## src/rtl/sequenciador_instrucao.sv

```systemverilog
// Instruction sequencer: fetch/decode/execute control FSM with multi-cycle ALU handshake and memory-clear sweep.
// Define SEQ_ALU_TIMEOUT_EN to enable the WAIT_ALU watchdog that sets the sticky Erro flag.
module sequenciador_instrucao #(
   parameter int PC_W      = 4,
   parameter int CLR_DEPTH = 16,
   parameter int TIMEOUT   = 64
) (
   input  logic                         Clock,
   input  logic                         Reset,
   input  logic                         Start,
   input  logic [15:0]                  InstrData,
   input  logic                         AluDone,
   output logic [PC_W-1:0]              InstrAddr,
   output logic                         IrLoad,
   output logic [2:0]                   OpCode,
   output logic                         AluStart,
   output logic                         RegWrStrobe,
   output logic                         MemStrobe,
   output logic [$clog2(CLR_DEPTH)-1:0] ClearAddr,
   output logic                         ClearWe,
   output logic                         Busy,
   output logic                         Halted,
   output logic                         Erro
);

   localparam int CA_W = $clog2(CLR_DEPTH);
   localparam logic [CA_W-1:0] CLR_LAST = CA_W'(CLR_DEPTH - 1);

   localparam logic [2:0] OP_ADD   = 3'b000;
   localparam logic [2:0] OP_SUB   = 3'b001;
   localparam logic [2:0] OP_DIV   = 3'b010;
   localparam logic [2:0] OP_MUL   = 3'b011;
   localparam logic [2:0] OP_CLEAR = 3'b100;
   localparam logic [2:0] OP_STOP  = 3'b101;
   localparam logic [2:0] OP_READ  = 3'b110;
   localparam logic [2:0] OP_WRITE = 3'b111;

   typedef enum logic [3:0] {
      IDLE     = 4'd0,
      FETCH    = 4'd1,
      DECODE   = 4'd2,
      EXEC     = 4'd3,
      WAIT_ALU = 4'd4,
      MEM      = 4'd5,
      CLEAR    = 4'd6,
      WB       = 4'd7,
      HALT     = 4'd8
   } state_t;

   state_t state;

   // Only the opcode field of the instruction word matters to the sequencer.
   logic [12:0] unused_instr_bits;
   assign unused_instr_bits = InstrData[12:0];

`ifdef SEQ_ALU_TIMEOUT_EN
   localparam int TO_W = $clog2(TIMEOUT + 1);
   localparam logic [TO_W-1:0] TO_LAST = TO_W'(TIMEOUT - 1);
   logic [TO_W-1:0] wait_cnt;
`else
   logic unused_timeout;
   assign unused_timeout = (TIMEOUT > 0);
`endif

   // Sequencer FSM; each strobe is registered and set on the edge that enters its owning state.
   always_ff @(posedge Clock) begin
      if (Reset) begin
         state       <= IDLE;
         InstrAddr   <= '0;
         OpCode      <= 3'b000;
         ClearAddr   <= '0;
         IrLoad      <= 1'b0;
         AluStart    <= 1'b0;
         RegWrStrobe <= 1'b0;
         MemStrobe   <= 1'b0;
         ClearWe     <= 1'b0;
         Busy        <= 1'b0;
         Halted      <= 1'b0;
         Erro        <= 1'b0;
`ifdef SEQ_ALU_TIMEOUT_EN
         wait_cnt    <= '0;
`endif
      end else begin
         IrLoad      <= 1'b0;
         AluStart    <= 1'b0;
         RegWrStrobe <= 1'b0;
         MemStrobe   <= 1'b0;
         ClearWe     <= 1'b0;
         case (state)
            IDLE, HALT: begin
               if (Start) begin
                  state     <= FETCH;
                  InstrAddr <= '0;
                  IrLoad    <= 1'b1;
                  Busy      <= 1'b1;
                  Halted    <= 1'b0;
               end
            end
            FETCH: begin
               OpCode <= InstrData[15:13];
               state  <= DECODE;
            end
            DECODE: begin
               InstrAddr <= InstrAddr + PC_W'(1);
               case (OpCode)
                  OP_ADD, OP_SUB: begin
                     state <= EXEC;
                  end
                  OP_DIV, OP_MUL: begin
                     state    <= EXEC;
                     AluStart <= 1'b1;
                  end
                  OP_READ, OP_WRITE: begin
                     state     <= MEM;
                     MemStrobe <= 1'b1;
                  end
                  OP_CLEAR: begin
                     state     <= CLEAR;
                     ClearWe   <= 1'b1;
                     ClearAddr <= '0;
                  end
                  OP_STOP: begin
                     state  <= HALT;
                     Busy   <= 1'b0;
                     Halted <= 1'b1;
                  end
                  default: begin
                     state <= IDLE;
                     Busy  <= 1'b0;
                  end
               endcase
            end
            EXEC: begin
               if (OpCode == OP_DIV || OpCode == OP_MUL) begin
                  state <= WAIT_ALU;
`ifdef SEQ_ALU_TIMEOUT_EN
                  wait_cnt <= '0;
`endif
               end else begin
                  state       <= WB;
                  RegWrStrobe <= 1'b1;
               end
            end
            WAIT_ALU: begin
               // AluDone wins over a watchdog expiry in the same cycle.
               if (AluDone) begin
                  state       <= WB;
                  RegWrStrobe <= 1'b1;
               end
`ifdef SEQ_ALU_TIMEOUT_EN
               else if (wait_cnt == TO_LAST) begin
                  state  <= HALT;
                  Erro   <= 1'b1;
                  Busy   <= 1'b0;
                  Halted <= 1'b1;
               end else begin
                  wait_cnt <= wait_cnt + TO_W'(1);
               end
`endif
            end
            MEM: begin
               if (OpCode == OP_WRITE) begin
                  state  <= FETCH;
                  IrLoad <= 1'b1;
               end else begin
                  state       <= WB;
                  RegWrStrobe <= 1'b1;
               end
            end
            CLEAR: begin
               if (ClearAddr == CLR_LAST) begin
                  state     <= FETCH;
                  ClearAddr <= '0;
                  IrLoad    <= 1'b1;
               end else begin
                  ClearAddr <= ClearAddr + CA_W'(1);
                  ClearWe   <= 1'b1;
               end
            end
            WB: begin
               state  <= FETCH;
               IrLoad <= 1'b1;
            end
            default: begin
               state  <= IDLE;
               Busy   <= 1'b0;
               Halted <= 1'b0;
            end
         endcase
      end
   end

endmodule
```

## config.mk

```make
export PLATFORM = asap7
export DESIGN_NAME = sequenciador_instrucao
export DESIGN_NICKNAME = d
export VERILOG_FILES = /design/src/rtl/sequenciador_instrucao.sv
export SDC_FILE = /design/constraint.sdc
export NUM_CORES = 1
export LEC_CHECK = 0
export CORE_MARGIN = 2
export CORE_UTILIZATION = 30
export CORNER = BC
export CTS_BUF_LIST = BUFx2_ASAP7_75t_R
export CTS_CLUSTER_SIZE = 30
export DETAILED_ROUTE_END_ITERATION = 12
export DONT_BUFFER_PORTS = 1
export GPL_TIMING_DRIVEN = 0
export PLACE_DENSITY = 0.47
export SETUP_SLACK_MARGIN = 50.0
export SLEW_MARGIN = 20
export SYNTH_ARGS = -nofsm -noshare
export SYNTH_HDL_FRONTEND = slang
export SYNTH_SLANG_ARGS = --single-unit
```

## constraint.sdc

```tcl
# times in ps, capacitances in fF
create_clock -name Clock -period 220 [get_ports Clock]
set_input_delay 44 -clock Clock [delete_from_list [all_inputs] [get_ports Clock]]
set_output_delay 44 -clock Clock [all_outputs]
set_load 5 [all_outputs]
```

# Word level (Yosys, flattened, before mapping)
# Index checks and enable logic that the tools add are counted.
[totals]
regBits = 22
latchBits = 0
mem_bits_rw = 0
rom_bits = 0
input_bits = 20
out_inout_bits = 19
wordCells = 82
n_memories = 0
[op_classes]
add_sub_neg = 2
mul = 0
div = 0
magnitude_cmp = 0
eq_ne = 21
shift = 0
muxes = 31
n_bitwise = 2
n_reduce_logical = 15
[op_table]
columns = ["operator", "count"]
rows = [
  ["4-bit one-hot mux with 8 select lines", 1],
  ["4-bit 2-to-1 mux", 6],
  ["4-bit by 3-bit equality test with 1-bit output (second input constant)", 4],
  ["4-bit one-hot mux with 2 select lines", 2],
  ["4-bit one-hot mux with 4 select lines", 1],
  ["1-bit 2-to-1 mux", 14],
  ["3-bit equality test (second input constant)", 4],
  ["2-bit inequality test (second input constant)", 5],
  ["1-bit one-hot mux with 3 select lines", 3],
  ["4-bit by 1-bit adder with 4-bit output (second input constant)", 2],
  ["4-bit by 2-bit equality test with 1-bit output (second input constant)", 2],
  ["4-bit equality test (second input constant)", 2],
  ["2-bit OR reduction", 4],
  ["3-bit by 2-bit equality test with 1-bit output (second input constant)", 2],
  ["3-bit AND reduction", 2],
  ["6-bit OR reduction", 1],
  ["4-bit by 1-bit equality test with 1-bit output (second input constant)", 1],
  ["4-bit zero test", 1],
  ["1-bit one-hot mux with 4 select lines", 1],
  ["2-bit AND reduction", 2],
  ["2-bit nonzero test", 2],
  ["4-bit OR reduction", 1],
  ["3-bit by 1-bit equality test with 1-bit output (second input constant)", 1],
  ["3-bit zero test", 1],
  ["other kinds (5)", 6],
]

# Depth between registers and ports, before layout
# Gate-level depths: netlist of the first run.
[logic_depth]
depth_word = 4
ltp_mapped = 6
ltp_nobuf = 5

# Worst setup path after synthesis of the first run
# Ideal clock, no wire load.
[synth_path]
kind = "register to register"
startpoint = "register state[1]"
endpoint = "register InstrAddr[3]"
setup_ps = 15.3
arrival_ps = 162.9
t_required_ps = 204.7
setup_slack_ps = 41.8
path_stages_with_launch = 6
n_path_buf = 1
period_less_slack_ps = 178.2
cell_sequence = "DFFHQNx1 > BUFx2 > OR3x1 > OR4x1 > OR3x1 > OAI21x1"
[synth_via]
elab_chain_len = 4
word_cells_on_any_way = 8
classes_between = "eq/ne (3); mux (1); reduce/logical (4)"
[synth_rtl]
columns = ["item", "line", "source"]
rows = [
  ["start: declaration", "50", "state_t state;"],
  ["start signal: assignment", "68", "state <= IDLE;"],
  ["start signal: assignment", "92", "state <= FETCH;"],
  ["start signal: assignment", "101", "state <= DECODE;"],
  ["4-bit equality test or 4-bit zero test (tied branches)", "89", "case (state)"],
  ["2-bit OR reduction", "89", ""],
  ["2-bit inequality test (no source line) or 2-bit nonzero test (tied branches)", "--", ""],
  ["2-bit AND reduction (no source line)", "--", ""],
  ["end signal: assignment", "104", "InstrAddr <= InstrAddr + PC_W'(1);"],
  ["end: declaration", "13", "output logic [PC_W-1:0] InstrAddr,"],
]
# Several ways; a longest one is shown, not always the timed one.
# A chain may end at the register's enable or synchronous reset.

# Worst setup path in the final report of the first run
[layout_path]
startpoint = "register OpCode[1]"
endpoint = "register ClearAddr[3]"
[layout_via]
elab_chain_len = 3
[layout_rtl]
columns = ["item", "line", "source"]
rows = [
  ["start: declaration", "15", "output logic [2:0] OpCode,"],
  ["start signal: assignment", "100", "OpCode <= InstrData[15:13];"],
  ["3-bit equality test", "105", "case (OpCode)"],
  ["2-bit inequality test (no source line)", "--", ""],
  ["2-bit AND reduction (no source line)", "--", ""],
  ["end signal: assignment", "176", "ClearAddr <= ClearAddr + CA_W'(1);"],
  ["end: declaration", "19", "output logic [$clog2(CLR_DEPTH)-1:0] ClearAddr,"],
]
# No other way between the ends.

==> results of run 1 <==
==> power by group through the flow <==
stage	logic, uW	clock network, uW	registers, uW
final	441	72.2	234
after global routing	461	77.8	237
after CTS	409	74.7	232
after detailed placement	384	0	244
after global placement	383	0	244
after floorplan	350	0	239
==> synthesized netlist by cell type <==
library cell  instances  share of area [%]
INVx1                26                6.2
DFFHQNx1             22                 35
NAND2x1              13                6.2
OR3x1                12                5.7
AO21x1               11                5.3
AND2x2                7                3.3
OA211x2               7                4.5
AND4x1                6                3.3
BUFx2                 6                2.4
AND3x1                5                2.4
AOI21x1               5                3.2
NOR2x1                5                2.4
OA21x2                5                2.8
OR2x2                 5                2.4
OAI21x1               4                2.6
OR4x1                 4                2.2
INVx2                 3               0.96
AO32x1                2                1.3
BUFx6f                2                1.6
AND2x4                1               0.80
AND4x2                1               0.64
AND5x1                1               0.64
AOI211x1              1               0.96
AOI221x1              1                1.1
BUFx3                 1               0.48
OR4x2                 1               0.64
OR5x1                 1               0.64
TIELOx1               1               0.24
==> cell families after synthesis <==
kind of cell | count (synthesis) | share of synthesized area, %
AND/OR/NAND/NOR | 62 | 31.42
buffers and inverters | 38 | 11.64
AO/OA/AOI/OAI | 36 | 21.61
flip-flops | 22 | 35.09
other | 1 | 0.2392
==> timing repair <==
action                     in CTS  in global routing
pin swaps                       4                  8
gates resized for setup         4                  3
setup buffers                   5                  9
cloned                          0                  0
setup endpoints to repair       9                  6
==> routing by layer <==
metal	share of wire, %	wire length (um)
M3	45	192
M4	8.3	35
M5	4.7	20
M2	42	176
M7	0	0
M6	0	0
==> layout make-up <==
class	count	area share [%]
plain buffers	9	4.169
clock buffers	4	1.345
inverters	29	6.187
multi-input cells	98	45.12
flip-flops and latches	22	29.79
well taps	56	7.532
tie cells	1	0.2017
repair buffers	14	5.649
==> stage by stage <==
stage,setup slack [ps],hold WS [ps]
floorplan,48.11,39.48
global route,41.57,10.80
detailed placement,35.21,41.83
finish,46.28,11.88
CTS,47.46,11.44
global placement,34.49,41.98
==> flip-flops by register name, indices dropped and copies added (netlist names) <==
signal,flops
IrLoad,1
MemStrobe,1
ClearAddr,4
Halted,1
InstrAddr,4
state,4
RegWrStrobe,1
AluStart,1
ClearWe,1
OpCode,3
Busy,1
==> path summary, 6_finish.rpt <==
kind	start	to	depth (start not counted)
worst max register to register	OpCode[1]$_SDFFE_PP0P_	ClearAddr[3]$_SDFFE_PP0P_	5
worst min-delay path	Start	InstrAddr[2]$_SDFFE_PP0P_	2
worst max-delay path	OpCode[1]$_SDFFE_PP0P_	ClearAddr[3]$_SDFFE_PP0P_	5
worst min register to register	ClearAddr[3]$_SDFFE_PP0P_	ClearAddr[3]$_SDFFE_PP0P_	1
==> impl_metrics.prom, run 1 <==
# TYPE chip_impl_metric gauge
chip_impl_metric{name="clock_path_buffers",unit=""} 2
chip_impl_info{name="path_delay_family",value="simple AND/OR/NAND/NOR gates"} 1
chip_impl_metric{name="grt_start_max_net_pins",unit=""} 13
chip_impl_metric{name="cts_htree_levels",unit=""} 1
chip_impl_metric{name="final_period_minus_worst_setup_slack",unit="ps"} 173.7
chip_impl_info{name="mostFrequentLayoutCells",value="INVx1, DFFHQNx1, BUFx3"} 1
chip_impl_metric{name="critical_path_peak_fanout",unit=""} 7
chip_impl_metric{name="pnr_total_power",unit="uW"} 748.0
chip_impl_info{name="run_status",value="complete, no violations"} 1
chip_impl_metric{name="power_density",unit="nW/um^2"} 34500
chip_impl_metric{name="globalRoutem4Util",unit="%"} 1.329
chip_impl_metric{name="final-seq-area",unit="um^2"} 6.459
chip_impl_metric{name="number_of_global_route_vias_before_repair",unit=""} 1270
chip_impl_metric{name="layout-area-overhead-vs-synth",unit="%"} 18.58
chip_impl_metric{name="clkTransAtPathRegs",unit="ps"} 29
chip_impl_metric{name="design.portCount",unit=""} 39
chip_impl_metric{name="grt_usage",unit="%"} 3.690
chip_impl_metric{name="intPower",unit="uW"} 433.0
chip_impl_metric{name="final.period_utilization",unit="%"} 78.96
chip_impl_info{name="clock_tree.root_cell",value="BUFx2"} 1
chip_impl_metric{name="final_hold_violation_count",unit=""} 0
chip_impl_metric{name="buffers_and_inverters_on_the_worst_path",unit=""} 1
chip_impl_metric{name="layout-drive-gt1-share",unit="%"} 35.59
chip_impl_metric{name="detailedRoute.firstIterationViolations",unit=""} 36
chip_impl_metric{name="initial_utilization",unit="%"} 31.32
chip_impl_metric{name="combinational_share_of_power",unit="%"} 59.0
chip_impl_metric{name="cp.arrival",unit="ps"} 199
chip_impl_metric{name="nNetsFinal",unit=""} 198
chip_impl_metric{name="hpwl",unit="um"} 311.5
chip_impl_metric{name="fp.dieW",unit="um"} 11.81
chip_impl_metric{name="placeableCoreArea",unit="um^2"} 58.38
chip_impl_metric{name="maxSlewHeadroom",unit="%"} 85.37
chip_impl_metric{name="cp_slowest_stage_delay",unit="ps"} 52
chip_impl_info{name="gr-max-usage-layer",value="M2"} 1
chip_impl_metric{name="fp.dieArea",unit="um^2"} 139.4
chip_impl_metric{name="finalSetupViolCount",unit=""} 0
chip_impl_info{name="rsz0062_at_grt",value="yes"} 1
chip_impl_metric{name="cts.sinks",unit=""} 22
chip_impl_metric{name="routedWlPerCell",unit="um"} 1.820
chip_impl_metric{name="peakVddDrop",unit="mV"} 6.202
chip_impl_metric{name="antenna_cells_inserted",unit=""} 0
chip_impl_metric{name="clock_share_of_power",unit="%"} 9.7
chip_impl_metric{name="nFillCells",unit=""} 310
chip_impl_metric{name="power_switching",unit="uW"} 315.0
chip_impl_info{name="kind_of_path_behind_the_tightest_hold_check",value="input pin to register"} 1
chip_impl_metric{name="final.setup.tns",unit="ps"} 0
chip_impl_metric{name="detailedRoute.firstPassIterationCount",unit=""} 4
chip_impl_metric{name="avgViaCountPerCell",unit=""} 6.142
chip_impl_metric{name="power.sequential.fraction",unit="%"} 31.3
chip_impl_metric{name="multi_input_area",unit="um^2"} 9.783
chip_impl_metric{name="power.share.switching",unit="%"} 42.11
chip_impl_metric{name="placement_rows",unit=""} 28
chip_impl_metric{name="postSynthNetCount",unit=""} 179
chip_impl_metric{name="ant_nets",unit=""} 0
chip_impl_metric{name="p_leak",unit="uW"} 0.01474
chip_impl_metric{name="synthesis.instances",unit=""} 159
chip_impl_metric{name="place.port_buffers",unit=""} 0
chip_impl_metric{name="ys_seq_elements",unit=""} 22
chip_impl_info{name="cpMaxStageDelayCell",value="DFFHQNx2"} 1
chip_impl_metric{name="syn-mean-instance-area",unit="um^2"} 0.1150
chip_impl_metric{name="placed_cells_incl_taps",unit=""} 215
chip_impl_metric{name="maxCapViolCount",unit=""} 0
chip_impl_metric{name="die_h",unit="um"} 11.81
chip_impl_metric{name="r2r_setup_slack",unit="ps"} 46
chip_impl_metric{name="holdBufCountCts",unit=""} 0
chip_impl_metric{name="vias",unit=""} 1431
chip_impl_metric{name="synth.lib_cells_used.distinct",unit=""} 28
chip_impl_metric{name="worst-endpoint-required",unit="ps"} 245
chip_impl_metric{name="use_m3",unit="%"} 6.824
chip_impl_metric{name="grt_pass1_wl",unit="um"} 654
chip_impl_info{name="path_class",value="register to register"} 1
chip_impl_info{name="tritoncts",value="done"} 1
chip_impl_metric{name="stdcell_count",unit=""} 233
chip_impl_info{name="endpoint_kind",value="register"} 1
chip_impl_metric{name="worst-slew-pin-transition",unit="ps"} 46.81
chip_impl_info{name="worstPathCellList",value="INVx4, OR5x1, AND2x4, OR3x1, AOI221x1"} 1
chip_impl_metric{name="max_slew_violation_count",unit=""} 0
chip_impl_metric{name="skew",unit="ps"} 3.277
chip_impl_metric{name="cts_inserted_buffers",unit=""} 3
chip_impl_metric{name="register_area_share_after_synthesis",unit="%"} 35.09
chip_impl_metric{name="final_cell_utilization_of_the_core",unit="%"} 37.14
chip_impl_metric{name="post_dp_cell_area",unit="um^2"} 19.97
chip_impl_info{name="layout_commonest_cell",value="INVx1"} 1
chip_impl_metric{name="post-route-cell-area",unit="um^2"} 21.68
chip_impl_metric{name="yosys_warnings",unit=""} 1
chip_impl_metric{name="total_length_of_routed_wires",unit="um"} 424
chip_impl_metric{name="gp_routability_congestion",unit=""} 0.5466
chip_impl_metric{name="global_route.usage.m2",unit="%"} 8.572
chip_impl_info{name="setup.worst_path.start_class",value="register"} 1
chip_impl_metric{name="total_standard_cell_area_after_synthesis",unit="um^2"} 18.28
chip_impl_metric{name="achievable-frequency",unit="MHz"} 5756
chip_impl_metric{name="drt_drc_violations_left",unit=""} 0
chip_impl_metric{name="globalRouteOverflowTotal",unit=""} 0
chip_impl_metric{name="clock_insertion_delay_at_the_later_pin_of_the_skew_report",unit="ps"} 36
Note: power is estimated with default switching activity, not from simulation.
==> inputs of run 2 (changes only) <==
--- a/config.mk
+++ b/config.mk
@@ -13,7 +13,7 @@
 export DETAILED_ROUTE_END_ITERATION = 12
 export DONT_BUFFER_PORTS = 1
 export GPL_TIMING_DRIVEN = 0
-export PLACE_DENSITY = 0.47
+export PLACE_DENSITY = 0.49
 export SETUP_SLACK_MARGIN = 50.0
 export SLEW_MARGIN = 20
 export SYNTH_ARGS = -nofsm -noshare
==> constraint.sdc (replaced) <==
# times in ps, capacitances in fF
create_clock -name Clock -period 155 [get_ports Clock]
set_input_delay 31 -clock Clock [delete_from_list [all_inputs] [get_ports Clock]]
set_output_delay 31 -clock Clock [all_outputs]
set_load 5 [all_outputs]
==> impl_metrics.prom, run 2 (synthesis gave the netlist of run 1 again) <==
# TYPE chip_impl_metric gauge
chip_impl_metric{name="final.hold.worst_slack",unit="ps"} 7.434
chip_impl_metric{name="pnr_total_power",unit="uW"} 1241
chip_impl_metric{name="finalSetupViolCount",unit=""} 18
chip_impl_metric{name="routedWlPerCell",unit="um"} 1.754
chip_impl_metric{name="vias",unit=""} 1531
chip_impl_metric{name="detailedRoute.firstPassIterationCount",unit=""} 4
chip_impl_metric{name="clock_path_buffers",unit=""} 2
chip_impl_metric{name="ant_nets",unit=""} 0
chip_impl_metric{name="worst-endpoint-required",unit="ps"} 186
chip_impl_metric{name="p_leak",unit="uW"} 0.01972
chip_impl_metric{name="avgViaCountPerCell",unit=""} 5.980
chip_impl_metric{name="grt_usage",unit="%"} 3.923
chip_impl_metric{name="placement_rows",unit=""} 28
chip_impl_metric{name="die_h",unit="um"} 11.81
chip_impl_metric{name="maxSlewHeadroom",unit="%"} 87.38
chip_impl_info{name="tritoncts",value="done"} 1
chip_impl_metric{name="antenna_cells_inserted",unit=""} 0
chip_impl_info{name="rsz0062_at_grt",value="yes"} 1
chip_impl_metric{name="final_period_minus_worst_setup_slack",unit="ps"} 171.8
chip_impl_info{name="kind_of_path_behind_the_tightest_hold_check",value="input pin to register"} 1
chip_impl_info{name="failed_checks",value="negative setup slack"} 1
chip_impl_metric{name="pre_cts_setup_slack",unit="ps"} -27.64
chip_impl_metric{name="power_density",unit="nW/um^2"} 49380
chip_impl_metric{name="nNetsFinal",unit=""} 221
chip_impl_metric{name="design.portCount",unit=""} 39
chip_impl_metric{name="skew",unit="ps"} 2.898
chip_impl_metric{name="critical_path_peak_fanout",unit=""} 4
chip_impl_info{name="setup.worst_path.start_class",value="register"} 1
chip_impl_info{name="layout_commonest_cell",value="BUFx3"} 1
chip_impl_metric{name="stdcell_count",unit=""} 256
chip_impl_info{name="clock_tree.root_cell",value="BUFx2"} 1
chip_impl_info{name="mostFrequentLayoutCells",value="BUFx3, DFFHQNx1, INVx2"} 1
chip_impl_metric{name="power.sequential.fraction",unit="%"} 27.4
chip_impl_metric{name="postLayoutSetupSlackWorst",unit="ps"} -16.78
chip_impl_metric{name="globalRouteOverflowTotal",unit=""} 0
chip_impl_metric{name="final.period_utilization",unit="%"} 110.8
chip_impl_metric{name="multi_input_area",unit="um^2"} 10.25
chip_impl_metric{name="placeableCoreArea",unit="um^2"} 58.38
chip_impl_metric{name="layout-area-overhead-vs-synth",unit="%"} 37.48
chip_impl_metric{name="detailedRoute.firstIterationViolations",unit=""} 30
chip_impl_metric{name="place.port_buffers",unit=""} 0
chip_impl_info{name="endpoint_kind",value="register"} 1
chip_impl_metric{name="clock_share_of_power",unit="%"} 8.1
chip_impl_metric{name="final-seq-area",unit="um^2"} 6.474
chip_impl_metric{name="grt_start_max_net_pins",unit=""} 13
chip_impl_metric{name="drt_drc_violations_left",unit=""} 0
chip_impl_metric{name="cts.sinks",unit=""} 22
chip_impl_info{name="path_class",value="register to register"} 1
chip_impl_metric{name="hpwl",unit="um"} 308.1
chip_impl_metric{name="power_switching",unit="uW"} 503.9
chip_impl_metric{name="total_length_of_routed_wires",unit="um"} 449
chip_impl_metric{name="intPower",unit="uW"} 737.4
chip_impl_metric{name="peakVddDrop",unit="mV"} 8.136
chip_impl_metric{name="max_slew_violation_count",unit=""} 0
chip_impl_info{name="run_status",value="complete, but fails checks"} 1
chip_impl_metric{name="initial_utilization",unit="%"} 31.32
chip_impl_metric{name="fp.dieArea",unit="um^2"} 139.4
chip_impl_metric{name="placed_cells_incl_taps",unit=""} 215
chip_impl_metric{name="clock_insertion_delay_at_the_later_pin_of_the_skew_report",unit="ps"} 37
chip_impl_metric{name="worst-slew-pin-transition",unit="ps"} 40.38
chip_impl_metric{name="final_hold_violation_count",unit=""} 0
chip_impl_metric{name="fp.dieW",unit="um"} 11.81
chip_impl_metric{name="power.share.switching",unit="%"} 40.59
chip_impl_metric{name="number_of_global_route_vias_before_repair",unit=""} 1452
chip_impl_metric{name="final_cell_utilization_of_the_core",unit="%"} 43.06
chip_impl_metric{name="nFillCells",unit=""} 316
chip_impl_metric{name="cts_inserted_buffers",unit=""} 3
chip_impl_metric{name="layout-drive-gt1-share",unit="%"} 54.50
chip_impl_metric{name="maxCapViolCount",unit=""} 0
chip_impl_info{name="biggestRegsByFlops",value="ClearAddr: 4 flops, InstrAddr: 4 flops, state: 4 flops"} 1
chip_impl_metric{name="cp.arrival",unit="ps"} 203
chip_impl_metric{name="cts_htree_levels",unit=""} 1
chip_impl_metric{name="clkTransAtPathRegs",unit="ps"} 30
chip_impl_metric{name="gp_routability_congestion",unit=""} 0.5410
chip_impl_metric{name="combinational_share_of_power",unit="%"} 64.5
chip_impl_metric{name="achievable-frequency",unit="MHz"} 5821
chip_impl_metric{name="grt_pass1_wl",unit="um"} 710
-- run 2: changes by cell type in the layout (fill, tap and decap cells not counted), sizes merged --
cell,before,now
BUF,27,49
INV,29,30
-- run 2: power by group through the flow --
stage | Clock [uW] | Combinational, uW | Sequential, uW
6_report | 100 | 801 | 340
5_1_grt | 108 | 833 | 343
4_1_cts | 102 | 737 | 340
3_5_place_dp | 0 | 583 | 351
3_3_place_gp | 0 | 583 | 351
2_1_floorplan | 0 | 536 | 344
-- run 2: what timing repair did --
item / 4_1_cts / 5_1_grt
setup endpoints to repair: 40 / 40
pin swaps: 16 / 14
resized for setup: 43 / 8
hold buffers: 1 / 3
setup buffers: 24 / 8
gates cloned: 1 / 0
endpoints found under the hold margin: 1 / 3
-- run 2: critical path, stage by stage (launching register included) --
cell	delay [ps]
DFFHQNx1	45
BUFx3	20
OR5x1	42
AO21x1	24
NAND2x1	9
AND4x2	25
-- run 2: metal layers --
metal	share of wire, %	up-vias	wire length, um	track usage [%]
M3	46	83	208	7.619
M1	-	615	-	-
M2	40	805	180	8.632
M6	0	0	0	0
M7	0	-	0	0
M4	8.2	26	37	1.444
M5	4.9	2	22	1.395
-- run 2: stage by stage --
| stage | cell area (um^2) | setup TNS (ps) |
|---|---|---|
| 2_1_floorplan | 18.76 | -80.21 |
| 3_3_place_gp | 20.40 | -180.4 |
| 3_5_place_dp | 20.40 | -173.2 |
| 4_1_cts | 23.93 | -97.84 |
| 5_1_grt | 25.14 | -221.7 |
| 6_report | 25.14 | -143.4 |
-- run 2: worst paths after layout --
check	depth (start not counted)	slack, ps	start	endpoint
setup / recovery	5	-17	state[1]$_SDFFE_PP0P_	ClearAddr[2]$_SDFFE_PP0P_
hold / removal	2	7	AluDone	RegWrStrobe$_SDFF_PP0_
setup reg to reg	5	-17	state[1]$_SDFFE_PP0P_	ClearAddr[2]$_SDFFE_PP0P_
hold reg to reg	2	49	InstrAddr[3]$_SDFFE_PP0P_	InstrAddr[3]$_SDFFE_PP0P_
-- run 2: final cells by class --
type	instances	area share, %
tie cells	1	0.1740
flip-flops and latches	22	25.75
repair buffers	37	14.39
clock buffers	3	0.8701
clock inverters	1	0.2320
well taps	56	6.497
plain buffers	9	4.118
multi-input cells	98	40.78
inverters	29	7.193
==> inputs of run 3 (changes only) <==
--- a/config.mk
+++ b/config.mk
@@ -5,6 +5,7 @@
 export SDC_FILE = /design/constraint.sdc
 export NUM_CORES = 1
 export LEC_CHECK = 0
+export CORE_ASPECT_RATIO = 0.6
 export CORE_MARGIN = 2
 export CORE_UTILIZATION = 30
 export CORNER = BC
==> impl_metrics.prom, run 3 (synthesis gave the netlist of run 1 again) <==
# TYPE chip_impl_metric gauge
chip_impl_metric{name="finalSetupViolCount",unit=""} 17
chip_impl_info{name="mostFrequentLayoutCells",value="BUFx3, DFFHQNx1, INVx2"} 1
chip_impl_info{name="clock_tree.root_cell",value="BUFx2"} 1
chip_impl_info{name="path_class",value="register to register"} 1
chip_impl_metric{name="grt_usage",unit="%"} 4.091
chip_impl_metric{name="grt_start_max_net_pins",unit=""} 12
chip_impl_metric{name="detailedRoute.firstIterationViolations",unit=""} 25
chip_impl_metric{name="placement_rows",unit=""} 21
chip_impl_metric{name="drt_drc_violations_left",unit=""} 0
chip_impl_metric{name="routedWlPerCell",unit="um"} 2.039
chip_impl_info{name="endpoint_kind",value="register"} 1
chip_impl_info{name="failed_checks",value="negative setup slack"} 1
chip_impl_metric{name="critical_path_peak_fanout",unit=""} 10
chip_impl_metric{name="avgViaCountPerCell",unit=""} 6.571
chip_impl_metric{name="achievable-frequency",unit="MHz"} 5762
chip_impl_metric{name="worst-slew-pin-transition",unit="ps"} 37.50
chip_impl_metric{name="grt_pass1_wl",unit="um"} 734
chip_impl_metric{name="layout-drive-gt1-share",unit="%"} 51.83
chip_impl_metric{name="clock_share_of_power",unit="%"} 7.9
chip_impl_metric{name="clkTransAtPathRegs",unit="ps"} 29
chip_impl_metric{name="number_of_global_route_vias_before_repair",unit=""} 1413
chip_impl_metric{name="detailedRoute.firstPassIterationCount",unit=""} 2
chip_impl_metric{name="clock_insertion_delay_at_the_later_pin_of_the_skew_report",unit="ps"} 36
chip_impl_metric{name="multi_input_area",unit="um^2"} 10.07
chip_impl_metric{name="gp_routability_congestion",unit=""} 0.5622
chip_impl_metric{name="total_length_of_routed_wires",unit="um"} 475
chip_impl_metric{name="final_hold_violation_count",unit=""} 0
chip_impl_metric{name="skew",unit="ps"} 2.980
chip_impl_metric{name="initial_utilization",unit="%"} 32.28
chip_impl_metric{name="worst-endpoint-required",unit="ps"} 183
chip_impl_metric{name="power.sequential.fraction",unit="%"} 27.8
chip_impl_metric{name="placeableCoreArea",unit="um^2"} 56.64
chip_impl_info{name="kind_of_path_behind_the_tightest_hold_check",value="input pin to register"} 1
chip_impl_metric{name="ant_nets",unit=""} 0
chip_impl_info{name="setup.worst_path.start_class",value="register"} 1
chip_impl_metric{name="hpwl",unit="um"} 337.3
chip_impl_metric{name="final-seq-area",unit="um^2"} 6.488
chip_impl_metric{name="layout-area-overhead-vs-synth",unit="%"} 30.86
chip_impl_metric{name="power_switching",unit="uW"} 499.3
chip_impl_metric{name="cts.sinks",unit=""} 22
chip_impl_metric{name="die_h",unit="um"} 10.05
chip_impl_info{name="tritoncts",value="done"} 1
chip_impl_metric{name="pnr_total_power",unit="uW"} 1213
chip_impl_metric{name="max_slew_violation_count",unit=""} 0
chip_impl_metric{name="power_density",unit="nW/um^2"} 50700
chip_impl_metric{name="place.port_buffers",unit=""} 0
chip_impl_metric{name="final.hold.worst_slack",unit="ps"} 0.3569
chip_impl_metric{name="fp.dieArea",unit="um^2"} 141.4
chip_impl_metric{name="r2r_setup_slack",unit="ps"} -19
chip_impl_metric{name="intPower",unit="uW"} 713.7
chip_impl_metric{name="cp.arrival",unit="ps"} 201
chip_impl_metric{name="postLayoutSetupSlackWorst",unit="ps"} -18.54
chip_impl_metric{name="design.portCount",unit=""} 39
chip_impl_info{name="cpMaxStageDelayCell",value="DFFHQNx2"} 1
chip_impl_info{name="biggestRegsByFlops",value="ClearAddr: 4 flops, InstrAddr: 4 flops, state: 4 flops"} 1
chip_impl_metric{name="maxSlewHeadroom",unit="%"} 88.28
chip_impl_info{name="run_status",value="complete, but fails checks"} 1
chip_impl_metric{name="cp_slowest_stage_delay",unit="ps"} 46
chip_impl_metric{name="combinational_share_of_power",unit="%"} 64.3
chip_impl_info{name="worstPathCellList",value="BUFx3, OR3x2, OR4x1, OR3x1, OAI21x1"} 1
chip_impl_metric{name="final.period_utilization",unit="%"} 112.0
chip_impl_metric{name="nNetsFinal",unit=""} 213
chip_impl_metric{name="cts_inserted_buffers",unit=""} 3
chip_impl_metric{name="maxCapViolCount",unit=""} 0
chip_impl_info{name="rsz0062_at_grt",value="yes"} 1
chip_impl_metric{name="vias",unit=""} 1531
chip_impl_metric{name="clock_path_buffers",unit=""} 2
chip_impl_metric{name="antenna_cells_inserted",unit=""} 0
chip_impl_metric{name="peakVddDrop",unit="mV"} 14.14
chip_impl_metric{name="fp.dieW",unit="um"} 14.08
chip_impl_metric{name="globalRouteOverflowTotal",unit=""} 0
chip_impl_metric{name="cts_htree_levels",unit=""} 1
chip_impl_metric{name="nFillCells",unit=""} 307
chip_impl_metric{name="power.share.switching",unit="%"} 41.16
chip_impl_info{name="layout_commonest_cell",value="BUFx3"} 1
chip_impl_metric{name="final_period_minus_worst_setup_slack",unit="ps"} 173.5
chip_impl_metric{name="p_leak",unit="uW"} 0.01882
## run 3: critical path, delay by kind of cell, from the launching register on
kind / cells / cell delay, ps
buffers and inverters: 1 / 23
AO/OA/AOI/OAI: 1 / 6
flip-flops: 1 / 46
AND/OR/NAND/NOR: 3 / 87
## run 3: per-layer routing
metal / GRT usage [%] / wire length [um] / vias to the layer above
M1: - / - / 598
M7: 0 / 0 / -
M6: 0 / 0 / 0
M2: 9.430 / 201 / 802
M5: 0.5867 / 10 / 0
M3: 7.013 / 195 / 116
M4: 3.032 / 68 / 15
## run 3: worst paths after layout
kind	startpoint	cells past startpoint	endpoint
min reg2reg	InstrAddr[3]$_SDFFE_PP0P_	2	InstrAddr[3]$_SDFFE_PP0P_
max	state[1]$_SDFFE_PP0P_	5	InstrAddr[3]$_SDFFE_PP0P_
min	Start	2	InstrAddr[2]$_SDFFE_PP0P_
max reg2reg	state[1]$_SDFFE_PP0P_	5	InstrAddr[3]$_SDFFE_PP0P_
## run 3: per-stage QoR
stage / cells / worst slack [ps] / TNS [ps] / utilization (%) / instance area, um^2
6_report: 233 / -18.54 / -181.4 / 42.24 / 23.93
5_1_grt: 233 / -22.42 / -253.1 / 42.24 / 23.93
4_1_cts: 227 / -17.15 / -93.14 / 40.77 / 23.09
3_5_place_dp: 201 / -27.00 / -190.9 / 35.29 / 19.99
3_3_place_gp: 201 / -26.93 / -184.5 / 35.29 / 19.99
2_1_floorplan: 159 / -16.89 / -80.21 / - / 18.76
## run 3: power groups by stage
stage | logic (uW) | clock network, uW | registers, uW
6_report | 780 | 95.6 | 338
5_1_grt | 808 | 101 | 341
4_1_cts | 720 | 96.1 | 338
3_5_place_dp | 587 | 0 | 351
3_3_place_gp | 584 | 0 | 351
2_1_floorplan | 536 | 0 | 344
## run 3: what timing repair did
item                                   in CTS  in global routing
pin swaps                                   6                 11
gates cloned                                0                  1
gates resized for setup                    39                 11
hold buffers                                0                  2
setup endpoints to repair                  40                 40
setup buffers                              23                  3
endpoints found under the hold margin       0                  2
## run 3: final cells by class
class	count	area share, %
clock buffer	3	0.9141
inverter	29	7.800
multi-input combinational	98	42.11
tie	1	0.1828
buffer	9	4.327
sequential	22	27.12
timing repair buffer	29	12.43
tap	42	5.119
